`config.mk`:
```
export PLATFORM = asap7
export DESIGN_NAME = mem_stage_ctrl
export DESIGN_NICKNAME = d
export VERILOG_FILES = /design/src/rtl/mem_stage_ctrl_pkg.sv /design/src/rtl/mem_lane_align.sv /design/src/rtl/mem_stage_ctrl.sv
export SDC_FILE = /design/constraint.sdc
export NUM_CORES = 1
export LEC_CHECK = 0
export BUFFER_PORTS_ARGS = -buffer_cell BUFx2_ASAP7_75t_R
export CAP_MARGIN = 20
export CORE_MARGIN = 2
export CORE_UTILIZATION = 45
export CORNER = TC
export DETAILED_ROUTE_END_ITERATION = 8
export GPL_TIMING_DRIVEN = 0
export PLACE_DENSITY = 0.71
export SYNTH_ARGS = -nofsm -noshare
export SYNTH_HDL_FRONTEND = slang
export SYNTH_SLANG_ARGS = --single-unit
export TNS_END_PERCENT = 20
```
`constraint.sdc`:
```
# times in ps, capacitances in fF
create_clock -name clock -period 777 [get_ports clock]
set_input_delay 155.4 -clock clock [delete_from_list [all_inputs] [get_ports clock]]
set_output_delay 155.4 -clock clock [all_outputs]
set_load 0.5 [all_outputs]
```
`src/rtl/mem_stage_ctrl_pkg.sv`:
```
// Shared codes for the memory stage: RISC-V opcodes, load/store funct3 values,
// the NOP encoding, memory direction encodings and the FSM state type.
package mem_stage_ctrl_pkg;
    localparam logic [6:0]  OP_LOAD   = 7'b0000011;
    localparam logic [6:0]  OP_STORE  = 7'b0100011;
    localparam logic [2:0]  F3_B      = 3'd0;
    localparam logic [2:0]  F3_H      = 3'd1;
    localparam logic [2:0]  F3_W      = 3'd2;
    localparam logic [2:0]  F3_D      = 3'd3;
    localparam logic [2:0]  F3_BU     = 3'd4;
    localparam logic [2:0]  F3_HU     = 3'd5;
    localparam logic [2:0]  F3_WU     = 3'd6;
    localparam logic [31:0] NOP       = 32'h0000_0013;
    localparam logic        MEM_READ  = 1'b0;
    localparam logic        MEM_WRITE = 1'b1;

    typedef enum logic {IDLE, BUSY} state_t;
endpackage

```
`src/rtl/mem_lane_align.sv`:
```
// Combinational byte-lane steering: store data/byte enables into lanes,
// load data out of lanes with sign/zero extension, plus the alignment check.
module mem_lane_align
    import mem_stage_ctrl_pkg::*;
#(
    parameter  int XLEN  = 32,
    localparam int NB    = XLEN / 8,
    localparam int OFF_W = $clog2(NB)
) (
    input  logic [2:0]       i_funct3,
    input  logic [OFF_W-1:0] i_offset,
    input  logic [XLEN-1:0]  i_wdata,
    input  logic [XLEN-1:0]  i_rdata,
    output logic [NB-1:0]    o_be,
    output logic [XLEN-1:0]  o_wdata,
    output logic [XLEN-1:0]  o_load_data,
    output logic             o_misalign
);
    logic [NB-1:0]    w_lanes;
    logic [OFF_W-1:0] w_amask;
    logic             w_sext;
    logic             w_bad;
    logic [XLEN-1:0]  w_keep;
    logic [XLEN-1:0]  w_shift;
    logic             w_neg;

    always_comb begin
        w_lanes = '0;
        w_amask = '0;
        w_sext  = 1'b0;
        w_bad   = 1'b0;
        w_keep  = '0;
        case (i_funct3)
            F3_B:  begin w_lanes = NB'(1);  w_sext = 1'b1; end
            F3_BU: begin w_lanes = NB'(1); end
            F3_H:  begin w_lanes = NB'(3);  w_amask = OFF_W'(1); w_sext = 1'b1; end
            F3_HU: begin w_lanes = NB'(3);  w_amask = OFF_W'(1); end
            F3_W:  begin w_lanes = NB'(15); w_amask = OFF_W'(3); w_sext = 1'b1; end
            F3_WU: begin w_lanes = NB'(15); w_amask = OFF_W'(3); end
            F3_D:  begin
                // Doubleword only exists on a 64-bit datapath
                if (NB == 8) begin
                    w_lanes = '1;
                    w_amask = OFF_W'(7);
                end else begin
                    w_bad = 1'b1;
                end
            end
            default: w_bad = 1'b1;
        endcase
        for (int i = 0; i < NB; i++) begin
            w_keep[8*i +: 8] = {8{w_lanes[i]}};
        end
    end

    assign w_shift     = i_rdata >> {i_offset, 3'b000};
    // Sign bit is the topmost kept bit of the right-aligned data
    assign w_neg       = w_sext && |(w_shift & w_keep & ~(w_keep >> 1));
    assign o_load_data = w_neg ? (w_shift | ~w_keep) : (w_shift & w_keep);
    assign o_be        = w_lanes << i_offset;
    assign o_wdata     = i_wdata << {i_offset, 3'b000};
    assign o_misalign  = w_bad || |(i_offset & w_amask);
endmodule

```
`src/rtl/mem_stage_ctrl.sv`:
```
// Memory pipeline stage: accepts one instruction at a time, issues a held
// memory request for aligned loads/stores, and reports results or exceptions.
module mem_stage_ctrl
    import mem_stage_ctrl_pkg::*;
#(
    parameter int XLEN     = 32,
    parameter int ADDR_W   = 32,
    parameter int MAX_WAIT = 15
) (
    input  logic                clock,
    input  logic                reset,
    input  logic                in_valid,
    input  logic [31:0]         inst,
    input  logic [ADDR_W-1:0]   addr,
    input  logic [XLEN-1:0]     wdata,
    output logic                mem_req,
    output logic                mem_we,
    output logic [ADDR_W-1:0]   mem_addr,
    output logic [XLEN/8-1:0]   mem_be,
    output logic [XLEN-1:0]     mem_wdata,
    input  logic                mem_ready,
    input  logic [XLEN-1:0]     mem_rdata,
    output logic                stall,
    output logic                out_valid,
    output logic [31:0]         inst_out,
    output logic [4:0]          rd,
    output logic [6:0]          opcode,
    output logic [XLEN-1:0]     load_data,
    output logic                misalign,
    output logic                bus_err
);
    localparam int NB    = XLEN / 8;
    localparam int OFF_W = $clog2(NB);
    localparam int CNT_W = $clog2(MAX_WAIT + 1);

    state_t            r_state;
    logic [CNT_W-1:0]  r_cnt;
    logic              r_mem_req, r_mem_we;
    logic [ADDR_W-1:0] r_mem_addr;
    logic [NB-1:0]     r_mem_be;
    logic [XLEN-1:0]   r_mem_wdata;
    logic              r_out_valid, r_misalign, r_bus_err;
    logic [31:0]       r_inst_out, r_inst;
    logic [4:0]        r_rd;
    logic [6:0]        r_opcode;
    logic [XLEN-1:0]   r_load_data;
    logic [2:0]        r_f3;
    logic [OFF_W-1:0]  r_off;

    logic              w_busy, w_is_mem, w_misalign, w_accept_mem;
    logic [2:0]        w_f3;
    logic [OFF_W-1:0]  w_off;
    logic [NB-1:0]     w_be;
    logic [XLEN-1:0]   w_wdata, w_load;

    assign w_busy       = (r_state == BUSY);
    assign w_is_mem     = (inst[6:0] == OP_LOAD) || (inst[6:0] == OP_STORE);
    assign w_accept_mem = !w_busy && in_valid && w_is_mem && !w_misalign;
    // One lane aligner serves both directions: incoming fields while idle,
    // the captured access while waiting for read data
    assign w_f3         = w_busy ? r_f3  : inst[14:12];
    assign w_off        = w_busy ? r_off : addr[OFF_W-1:0];

    mem_lane_align #(.XLEN(XLEN)) u_align (
        .i_funct3    (w_f3),
        .i_offset    (w_off),
        .i_wdata     (wdata),
        .i_rdata     (mem_rdata),
        .o_be        (w_be),
        .o_wdata     (w_wdata),
        .o_load_data (w_load),
        .o_misalign  (w_misalign)
    );

    always_ff @(posedge clock) begin
        if (reset) begin
            r_state     <= IDLE;
            r_cnt       <= '0;
            r_mem_req   <= 1'b0;
            r_mem_we    <= MEM_READ;
            r_mem_be    <= '0;
            r_out_valid <= 1'b0;
            r_misalign  <= 1'b0;
            r_bus_err   <= 1'b0;
            r_inst_out  <= NOP;
            r_rd        <= '0;
            r_opcode    <= '0;
            r_load_data <= '0;
        end else begin
            r_out_valid <= 1'b0;
            r_misalign  <= 1'b0;
            r_bus_err   <= 1'b0;
            case (r_state)
                IDLE: begin
                    if (in_valid && (!w_is_mem || w_misalign)) begin
                        r_out_valid <= 1'b1;
                        r_misalign  <= w_is_mem;
                        r_inst_out  <= inst;
                        r_rd        <= inst[11:7];
                        r_opcode    <= inst[6:0];
                    end else if (w_accept_mem) begin
                        r_state   <= BUSY;
                        r_cnt     <= '0;
                        r_mem_req <= 1'b1;
                        r_mem_we  <= (inst[6:0] == OP_STORE) ? MEM_WRITE : MEM_READ;
                        r_mem_be  <= w_be;
                    end
                end
                BUSY: begin
                    // A ready arriving on the final allowed cycle still completes cleanly
                    if (mem_ready || (r_cnt == CNT_W'(MAX_WAIT - 1))) begin
                        r_state     <= IDLE;
                        r_mem_req   <= 1'b0;
                        r_out_valid <= 1'b1;
                        r_bus_err   <= !mem_ready;
                        r_inst_out  <= r_inst;
                        r_rd        <= r_inst[11:7];
                        r_opcode    <= r_inst[6:0];
                        if (mem_ready && (r_inst[6:0] == OP_LOAD)) begin
                            r_load_data <= w_load;
                        end
                    end else begin
                        r_cnt <= r_cnt + 1'b1;
                    end
                end
            endcase
        end
    end

    always_ff @(posedge clock) begin
        if (w_accept_mem) begin
            r_mem_addr  <= {addr[ADDR_W-1:OFF_W], {OFF_W{1'b0}}};
            r_mem_wdata <= w_wdata;
            r_inst      <= inst;
            r_f3        <= inst[14:12];
            r_off       <= addr[OFF_W-1:0];
        end
    end

    assign stall     = w_busy;
    assign mem_req   = r_mem_req;
    assign mem_we    = r_mem_we;
    assign mem_addr  = r_mem_addr;
    assign mem_be    = r_mem_be;
    assign mem_wdata = r_mem_wdata;
    assign out_valid = r_out_valid;
    assign misalign  = r_misalign;
    assign bus_err   = r_bus_err;
    assign inst_out  = r_inst_out;
    assign rd        = r_rd;
    assign opcode    = r_opcode;
    assign load_data = r_load_data;
endmodule

```
==> qor.csv, run 1 <==
metric;value;unit
status;finished, final reports clean;
hold crit path type;reg -> reg;
Seq. cell area;51.61;um^2
register-to-register path setup slack;400;ps
M4 wire len;506;um
Final Hold Viols;0;
compound-cell area share of the yosys netlist;25.82;%
Multi-input gate area;62.31;um^2
worst hold stages;1;
via count;10327;
Max Buffers Root-to-Sink;2;
Ports;282;
fin crit share;51.36;%
Hold Slack;51.86;ps
Worst R2R End;load_data[27];
WP buf/inv;3;
total core area;282.0;um^2
DRT Wirelength;3724;um
CP peak stage delay;77;ps
crit-path cells;BUFx12f -> INVx3 -> BUFx2;
Layout Skew;6.973;ps
port bufs;279;
first-pass GRT wire length;5449;um
most common library cell in the layout ignoring fill and taps;BUFx2;
yosys warns;1;
Mean Syn Cell Area;0.1227;um^2
Die Y;20.91;um
Slew @ Worst Pin;89.25;ps
pin count of the biggest net entering global routing;18;
Worst Path Arrival;244;ps
largest family of logic cells by synthesized area;compound AO/OA/AOI/OAI gates;
register area share after synthesis;40.10;%
diode count;0;
clk slew on worst S/H paths;18;ps
post-DR vias/cell;6.954;
DR iter-0 viols;232;
final setup fails;0;
final slew viol count;0;
Adder-Cell Fraction of Synth Area;0;%
Worst R2R Start;stall;
Worst EP required;622;ps
vias in the first global route;9429;
DRT Pass-1 Iters;4;
Fmax;2.506;GHz
# DRC;0;
most frequent cells in the layout;342 x BUFx2, 177 x DFFHQNx1, 156 x INVx1;
M3 Routed Length;1613;um
total gr overflow;0;
area grow syn2layout;23.17;%
Starting Density;45.64;%
minimum clock period;399.1;ps
post-synth cell types;40;
Setup Buffers After CTS;0;
Core Rows;62;
post-cts gate resize count;0;
slowest CP cell;DFFHQNx1;
gpl congestion;0.5916;
Crit path max-delay family;buffers and inverters;
Crit Path Max Fanout;10;
hpwl dp;2964;um
final net count;1480;
H-tree Lvls;4;
FILL cells;1643;
Hold Startpoint;r_inst[0];
Slew HR;72.11;%
Final ANT Viol Nets;0;
max-cap violations;0;
Synth Cell Area;128.7;um^2
fraction of layout cells with a size suffix above 1;46.36;%
XOR/XNOR Fraction of Synth Area;0.2492;%
CTS hold repair buffers;0;
crit path kind;reg -> out;
die area;437.4;um^2
Peak VDD IR;1683;uV
Hold Path End;r_inst[0];
R2R cell count;7;
WL/cell;2.508;um
total CTS buffers;17;
simple logic cell fraction of the synthesized area;22.34;%
Pwr Density;3947;nW/um^2
root buf cell;BUFx4;
Yosys reg bits;177;
Critical Path Source Type;flop;
CP endpoint kind;output port;
Clock Latency Late Sink;88;ps
TNS Setup;0;ps
Synth Instances;1049;
Die W;20.91;um
CTS tree;done;
M2 Wirelength;1343;um
# clock sinks;177;
RSZ-0062 raised after global routing;false;
gr usage total;10.05;%
LEAKAGE;155.6;nW
cells in the mapped netlist, drive strengths merged:
| cell type | number | area share (%) |
|---|---|---|
| DFFHQN | 177 | 40 |
| AO21 | 164 | 11 |
| INV | 157 | 5.4 |
| BUF | 86 | 6.1 |
| AND2 | 68 | 4.7 |
| NOR2 | 61 | 4.1 |
| AND3 | 50 | 3.4 |
| OA211 | 45 | 4.1 |
| OR2 | 45 | 3.1 |
| NAND2 | 44 | 3.0 |
| OA21 | 42 | 3.3 |
| AND4 | 21 | 1.7 |
| AOI221 | 16 | 2.5 |
| OR3 | 14 | 0.95 |
| AO221 | 8 | 0.91 |
| AO32 | 8 | 0.72 |
| OAI21 | 8 | 0.72 |
| OR4 | 8 | 0.63 |
| AOI211 | 7 | 0.95 |
| AOI21 | 5 | 0.45 |
| AND5 | 2 | 0.18 |
| NAND3 | 2 | 0.25 |
| NOR3 | 2 | 0.25 |
| XNOR2 | 2 | 0.25 |
| AO22 | 1 | 0.10 |
| AO31 | 1 | 0.18 |
| AOI22 | 1 | 0.11 |
| OA22 | 1 | 0.11 |
| OA31 | 1 | 0.17 |
| OR5 | 1 | 0.091 |
| TIELO | 1 | 0.034 |
flip-flops by register name, indices dropped and copies added (netlist names):
| signal | cells |
|---|---|
| mem_addr | 30 |
| load_data | 32 |
| mem_wdata | 32 |
| r_cnt | 4 |
| out_valid | 1 |
| stall | 1 |
| bus_err | 1 |
| inst_out | 32 |
| opcode | 3 |
| misalign | 1 |
| mem_req | 1 |
| mem_be | 4 |
| mem_we | 1 |
| r_off | 2 |
| r_inst | 32 |
layout make-up:
cell class,instances,share of cell area [%]
plain buffers,86,4.956
tie cells,2,0.05517
flip-flops and latches,177,32.55
well taps,124,2.280
clock inverters,14,1.480
inverters,157,4.349
multi-input cells,628,39.30
clock buffers,18,2.198
repair buffers,279,12.83
cell families after synthesis:
logic type	count (synthesis)
compound gates	308
xor+xnor	2
other cells	1
flops	177
buf+inv	243
simple gates	318
worst reg2reg max path: cells and delay by family (launching register included):
kind                   cells  stage delay (ps)
buffers and inverters      1               30
AOI/OAI and AO/OA          3              109
and+or+nand+nor            3              143
DFF                        1               77
layer usage:
metal / up-vias / share of wire, % / global-route usage [%]
M2: 5383 / 36 / 20.83
M1: 4074 / - / -
M6: 0 / 0 / 0
M4: 188 / 14 / 5.899
M7: - / 0 / 0
M5: 4 / 7.0 / 4.289
M3: 678 / 43 / 18.59
report_power, final:
group / internal (mW) / total [mW] / switching (mW)
sequential: 0.296 / 0.305 / 0.00921
clock: 0.104 / 0.222 / 0.118
combinational: 0.0544 / 0.0986 / 0.0441
total: 0.454 / 0.626 / 0.171
metrics by stage:
| step | utilization, % | power, mW | setup WS (ps) | instances | area, um^2 |
|---|---|---|---|---|---|
| global route | 56.22 | 0.6414 | 368.1 | 1485 | 158.6 |
| global placement | 54.15 | 0.4126 | 322.9 | 1453 | 152.7 |
| floorplan | - | 0.3766 | 375.7 | 1050 | 128.8 |
| CTS | 56.22 | 0.6283 | 375.5 | 1485 | 158.6 |
| detailed placement | 54.15 | 0.4137 | 322.9 | 1453 | 152.7 |
| finish | 56.22 | 0.6259 | 378.0 | 1485 | 158.6 |
how the worst max path moves through the flow:
stage                       start             to  slack (ps)  cells past startpoint
after global placement    addr[0]   mem_wdata[9]         323                      9
after floorplan           addr[0]   mem_wdata[0]         376                      8
after global routing        stall          stall         368                      3
final                       stall          stall         378                      3
after CTS                   stall          stall         376                      3
after detailed placement  addr[0]  mem_wdata[10]         323                      9
No activity file was read; power rests on OpenSTA's default activity.
==> run 2, diff against run 1 <==
- clock period: 777 -> 380 ps (I/O delays scaled with it)
==> qor.csv, run 2 (same netlist as run 1, synthesis figures left out) <==
metric;value;unit
DRT Wirelength;3723;um
H-tree Lvls;4;
Ports;282;
crit path kind;reg -> reg;
final setup fails;0;
total CTS buffers;17;
root buf cell;BUFx4;
Final Hold Viols;0;
M4 Usage GRT;5.899;%
post-DR vias/cell;6.970;
R2R cell count;10;
Final ANT Viol Nets;0;
post-cts gate resize count;0;
hpwl dp;2964;um
area grow syn2layout;23.23;%
status;finished, final reports clean;
Critical Path Source Type;flop;
DR iter-0 viols;227;
final slew viol count;0;
fin crit share;98.13;%
Starting Density;45.64;%
Die Y;20.91;um
worst hold stages;2;
fraction of layout cells with a size suffix above 1;46.51;%
DRT Pass-1 Iters;4;
Slew @ Worst Pin;74.68;ps
Worst EP required;453;ps
gr usage total;10.05;%
# DRC;0;
TNS Setup;0;ps
Clock Latency Late Sink;88;ps
first-pass GRT wire length;5449;um
vias in the first global route;9429;
Fmax;2.682;GHz
WL/cell;2.507;um
CP endpoint kind;flop;
CTS tree;done;
most common library cell in the layout ignoring fill and taps;BUFx2;
hold crit path type;in -> reg;
GRT M2 Usage;20.83;%
total gr overflow;0;
port bufs;279;
Worst Path Arrival;446;ps
Pwr Density;8067;nW/um^2
diode count;0;
minimum clock period;372.9;ps
# clock sinks;177;
Die W;20.91;um
clk slew on worst S/H paths;19;ps
RSZ-0062 raised after global routing;false;
final net count;1480;
LEAKAGE;155.7;nW
CTS hold repair buffers;0;
die area;437.4;um^2
GRT busiest layer;M2;
total core area;282.0;um^2
final core occ;56.24;%
Setup Buffers After CTS;0;
Layout Skew;6.972;ps
pin count of the biggest net entering global routing;18;
Crit Path Max Fanout;10;
Max Buffers Root-to-Sink;2;
gpl congestion;0.5916;
Peak VDD IR;3441;uV
Core Rows;62;
Slew HR;76.66;%
most frequent cells in the layout;342 x BUFx2, 176 x DFFHQNx1, 156 x INVx1;
M3 usage;18.59;%
FILL cells;1642;
max-cap violations;0;
via count;10350;
==> run 2: changes by cell type in the layout (fill, tap and decap cells not counted) <==
cell,previous run,this run
DFFHQNx1,177,176
DFFHQNx2,0,1
NAND2x1,43,42
NAND2x2,1,2
==> run 2: final cells by class <==
cell class	count	area, um^2	share of cell area (%)
sequential	177	51.63	32.55
tap	124	3.616	2.279
tie	2	0.08748	0.05515
inverter	157	6.896	4.347
multi-input combinational	628	62.37	39.32
timing repair buffer	279	20.34	12.82
buffer	86	7.859	4.954
clock inverter	14	2.347	1.480
clock buffer	18	3.485	2.197
==> run 2: routing by layer <==
layer,up-vias,wire length (um)
M7,-,0
M4,194,506
M5,4,261
M6,0,0
M3,668,1610
M1,4074,-
M2,5410,1344
==> run 2: worst max-delay path, stage by stage, from the launching register on <==
cell	delay [ps]
DFFHQNx2	80
BUFx12f	31
NAND2x2	15
BUFx6f	23
AND2x2	27
BUFx3	29
AND2x2	31
BUFx2	34
AO32x1	36
AO21x1	23
OA21x2	21
==> run 2: through the flow <==
step	instances	hold slack (ps)	instance area (um^2)	setup WS, ps	power, mW
2_1_floorplan	1050	50.37	128.8	45.82	0.7699
3_3_place_gp	1453	51.62	152.7	5.281	0.8436
3_5_place_dp	1453	51.56	152.7	5.308	0.8457
4_1_cts	1485	7.427	158.6	8.714	1.285
5_1_grt	1485	2.860	158.6	1.909	1.311
6_report	1485	9.608	158.6	7.118	1.280
==> run 2: path summary, 6_finish.rpt <==
kind / startpoint / endpoint / slack [ps]
worst max-delay path: stall / load_data[14] / 7
worst min-delay path: inst[30] / r_inst[30] / 10
worst max register to register: stall / load_data[14] / 7
worst min register to register: r_inst[0] / r_inst[0] / 52
==> run 2: power breakdown <==
part | switching, mW | internal, mW | leakage (nW)
logic | 0.0904 | 0.111 | 109
registers | 0.0188 | 0.605 | 39.3
clock network | 0.241 | 0.213 | 7.04
==> run 3, diff against run 2 <==
--- a/config.mk
+++ b/config.mk
@@ -8,9 +8,9 @@
 export BUFFER_PORTS_ARGS = -buffer_cell BUFx2_ASAP7_75t_R
 export CAP_MARGIN = 20
+export CORE_ASPECT_RATIO = 1.1
 export CORE_MARGIN = 2
 export CORE_UTILIZATION = 45
 export CORNER = TC
 export DETAILED_ROUTE_END_ITERATION = 8
-export GPL_TIMING_DRIVEN = 0
 export PLACE_DENSITY = 0.71
 export SYNTH_ARGS = -nofsm -noshare
==> constraint.sdc (replaced) <==
# times in ps, capacitances in fF
create_clock -name clock -period 380 [get_ports clock]
set_input_delay 76 -clock clock [delete_from_list [all_inputs] [get_ports clock]]
set_output_delay 76 -clock clock [all_outputs]
set_load 5 [all_outputs]
==> qor.csv, run 3 (same netlist as run 1, synthesis figures left out) <==
metric;value;unit
most frequent cells in the layout;280 x BUFx2, 176 x DFFHQNx1, 156 x INVx1;
hpwl dp;2605;um
Clock Latency Late Sink;86;ps
Critical Path Source Type;flop;
FILL cells;1535;
Die Y;21.74;um
final setup fails;0;
# DRC;0;
TNS Setup;0;ps
Final ANT Viol Nets;0;
post-cts gate resize count;0;
Core Rows;65;
Pwr Density;8667;nW/um^2
clk slew on worst S/H paths;21;ps
fraction of layout cells with a size suffix above 1;44.18;%
Crit Path Max Fanout;50;
CTS tree;done;
minimum clock period;366.7;ps
total core area;281.5;um^2
Max Buffers Root-to-Sink;2;
DRT Pass-1 Iters;4;
first-pass GRT wire length;5091;um
WL/cell;2.364;um
LEAKAGE;148.5;nW
Slew @ Worst Pin;143.3;ps
RSZ-0062 raised after global routing;false;
Peak VDD IR;4208;uV
post-DR vias/cell;6.912;
status;finished, final reports clean;
final net count;1425;
Fmax;2.727;GHz
diode count;0;
vias in the first global route;9115;
final core occ;54.95;%
port bufs;279;
Setup Buffers After CTS;0;
hold crit path type;in -> reg;
Ports;282;
crit path kind;reg -> reg;
Design Area, Final;154.7;um^2
Worst EP required;459;ps
# clock sinks;177;
Starting Density;45.73;%
Die W;20.13;um
total power;1.340;mW
CTS hold repair buffers;0;
final slew viol count;0;
H-tree Lvls;4;
Layout Skew;5.031;ps
DR iter-0 viols;298;
fin crit share;96.51;%
total gr overflow;0;
max-cap violations;0;
via count;9926;
die area;437.5;um^2
CP endpoint kind;flop;
M4 wire len;441;um
M2 Wirelength;1231;um
placed cell area;148.1;um^2
area grow syn2layout;20.15;%
DRT Wirelength;3395;um
Slew HR;55.23;%
M3 Routed Length;1524;um
Final Hold Viols;0;
total CTS buffers;17;
gpl congestion;0.5763;
most common library cell in the layout ignoring fill and taps;BUFx2;
Worst Path Arrival;446;ps
pin count of the biggest net entering global routing;68;
root buf cell;BUFx4;
gr usage total;9.082;%
[run 3: changes by cell type in the layout (fill, tap and decap cells not counted), sizes merged]
cell	delta
BUF	-53
CKINVDC	+1
INV	-3
[run 3: critical path, cell delays in order (launching register included)]
cell and delay, ps:
DFFHQNx2 85, BUFx3 32, OR2x2 24, AND2x2 28, AO32x1 35, AND4x2 24, BUFx6f 29, OA211x2 59
AO21x2 26
[run 3: cell type report]
cell class	instances	area, um^2	area share [%]
clock buffer	20	3.995	2.583
clock inverter	12	2.377	1.537
inverter	157	6.896	4.459
multi-input combinational	628	62.31	40.29
sequential	177	51.63	33.38
tap	130	3.791	2.451
tie	2	0.08748	0.05656
timing repair buffer	310	23.58	15.24
[run 3: power breakdown]
| group | switching (mW) | internal, mW |
|---|---|---|
| Combinational | 0.132 | 0.108 |
| Clock | 0.238 | 0.239 |
| Sequential | 0.0187 | 0.605 |
[run 3: metal layers]
metal / global-route usage (%) / part of all wire (%) / vias to the layer above
M3: 17.11 / 45 / 640
M2: 18.67 / 36 / 5155
M7: 0 / 0 / -
M1: - / - / 3964
M4: 5.223 / 13 / 163
M6: 0 / 0 / 2
M5: 3.618 / 5.8 / 2
[run 3: per-stage QoR]
stage	cells	hold WS, ps	setup WS [ps]
4_1_cts	1434	8.521	13.04
6_report	1436	10.17	13.28
3_3_place_gp	1402	51.82	18.35
2_1_floorplan	1050	50.37	45.04
3_5_place_dp	1402	51.69	11.75
5_1_grt	1436	5.979	5.400
[run 3: path summary, 6_finish.rpt]
path	endpoint	depth (start not counted)	startpoint	slack, ps
max	mem_wdata[25]	8	stall	13
min	r_inst[25]	2	inst[25]	10
max reg2reg	mem_wdata[25]	8	stall	13
min reg2reg	r_inst[0]	1	r_inst[0]	52
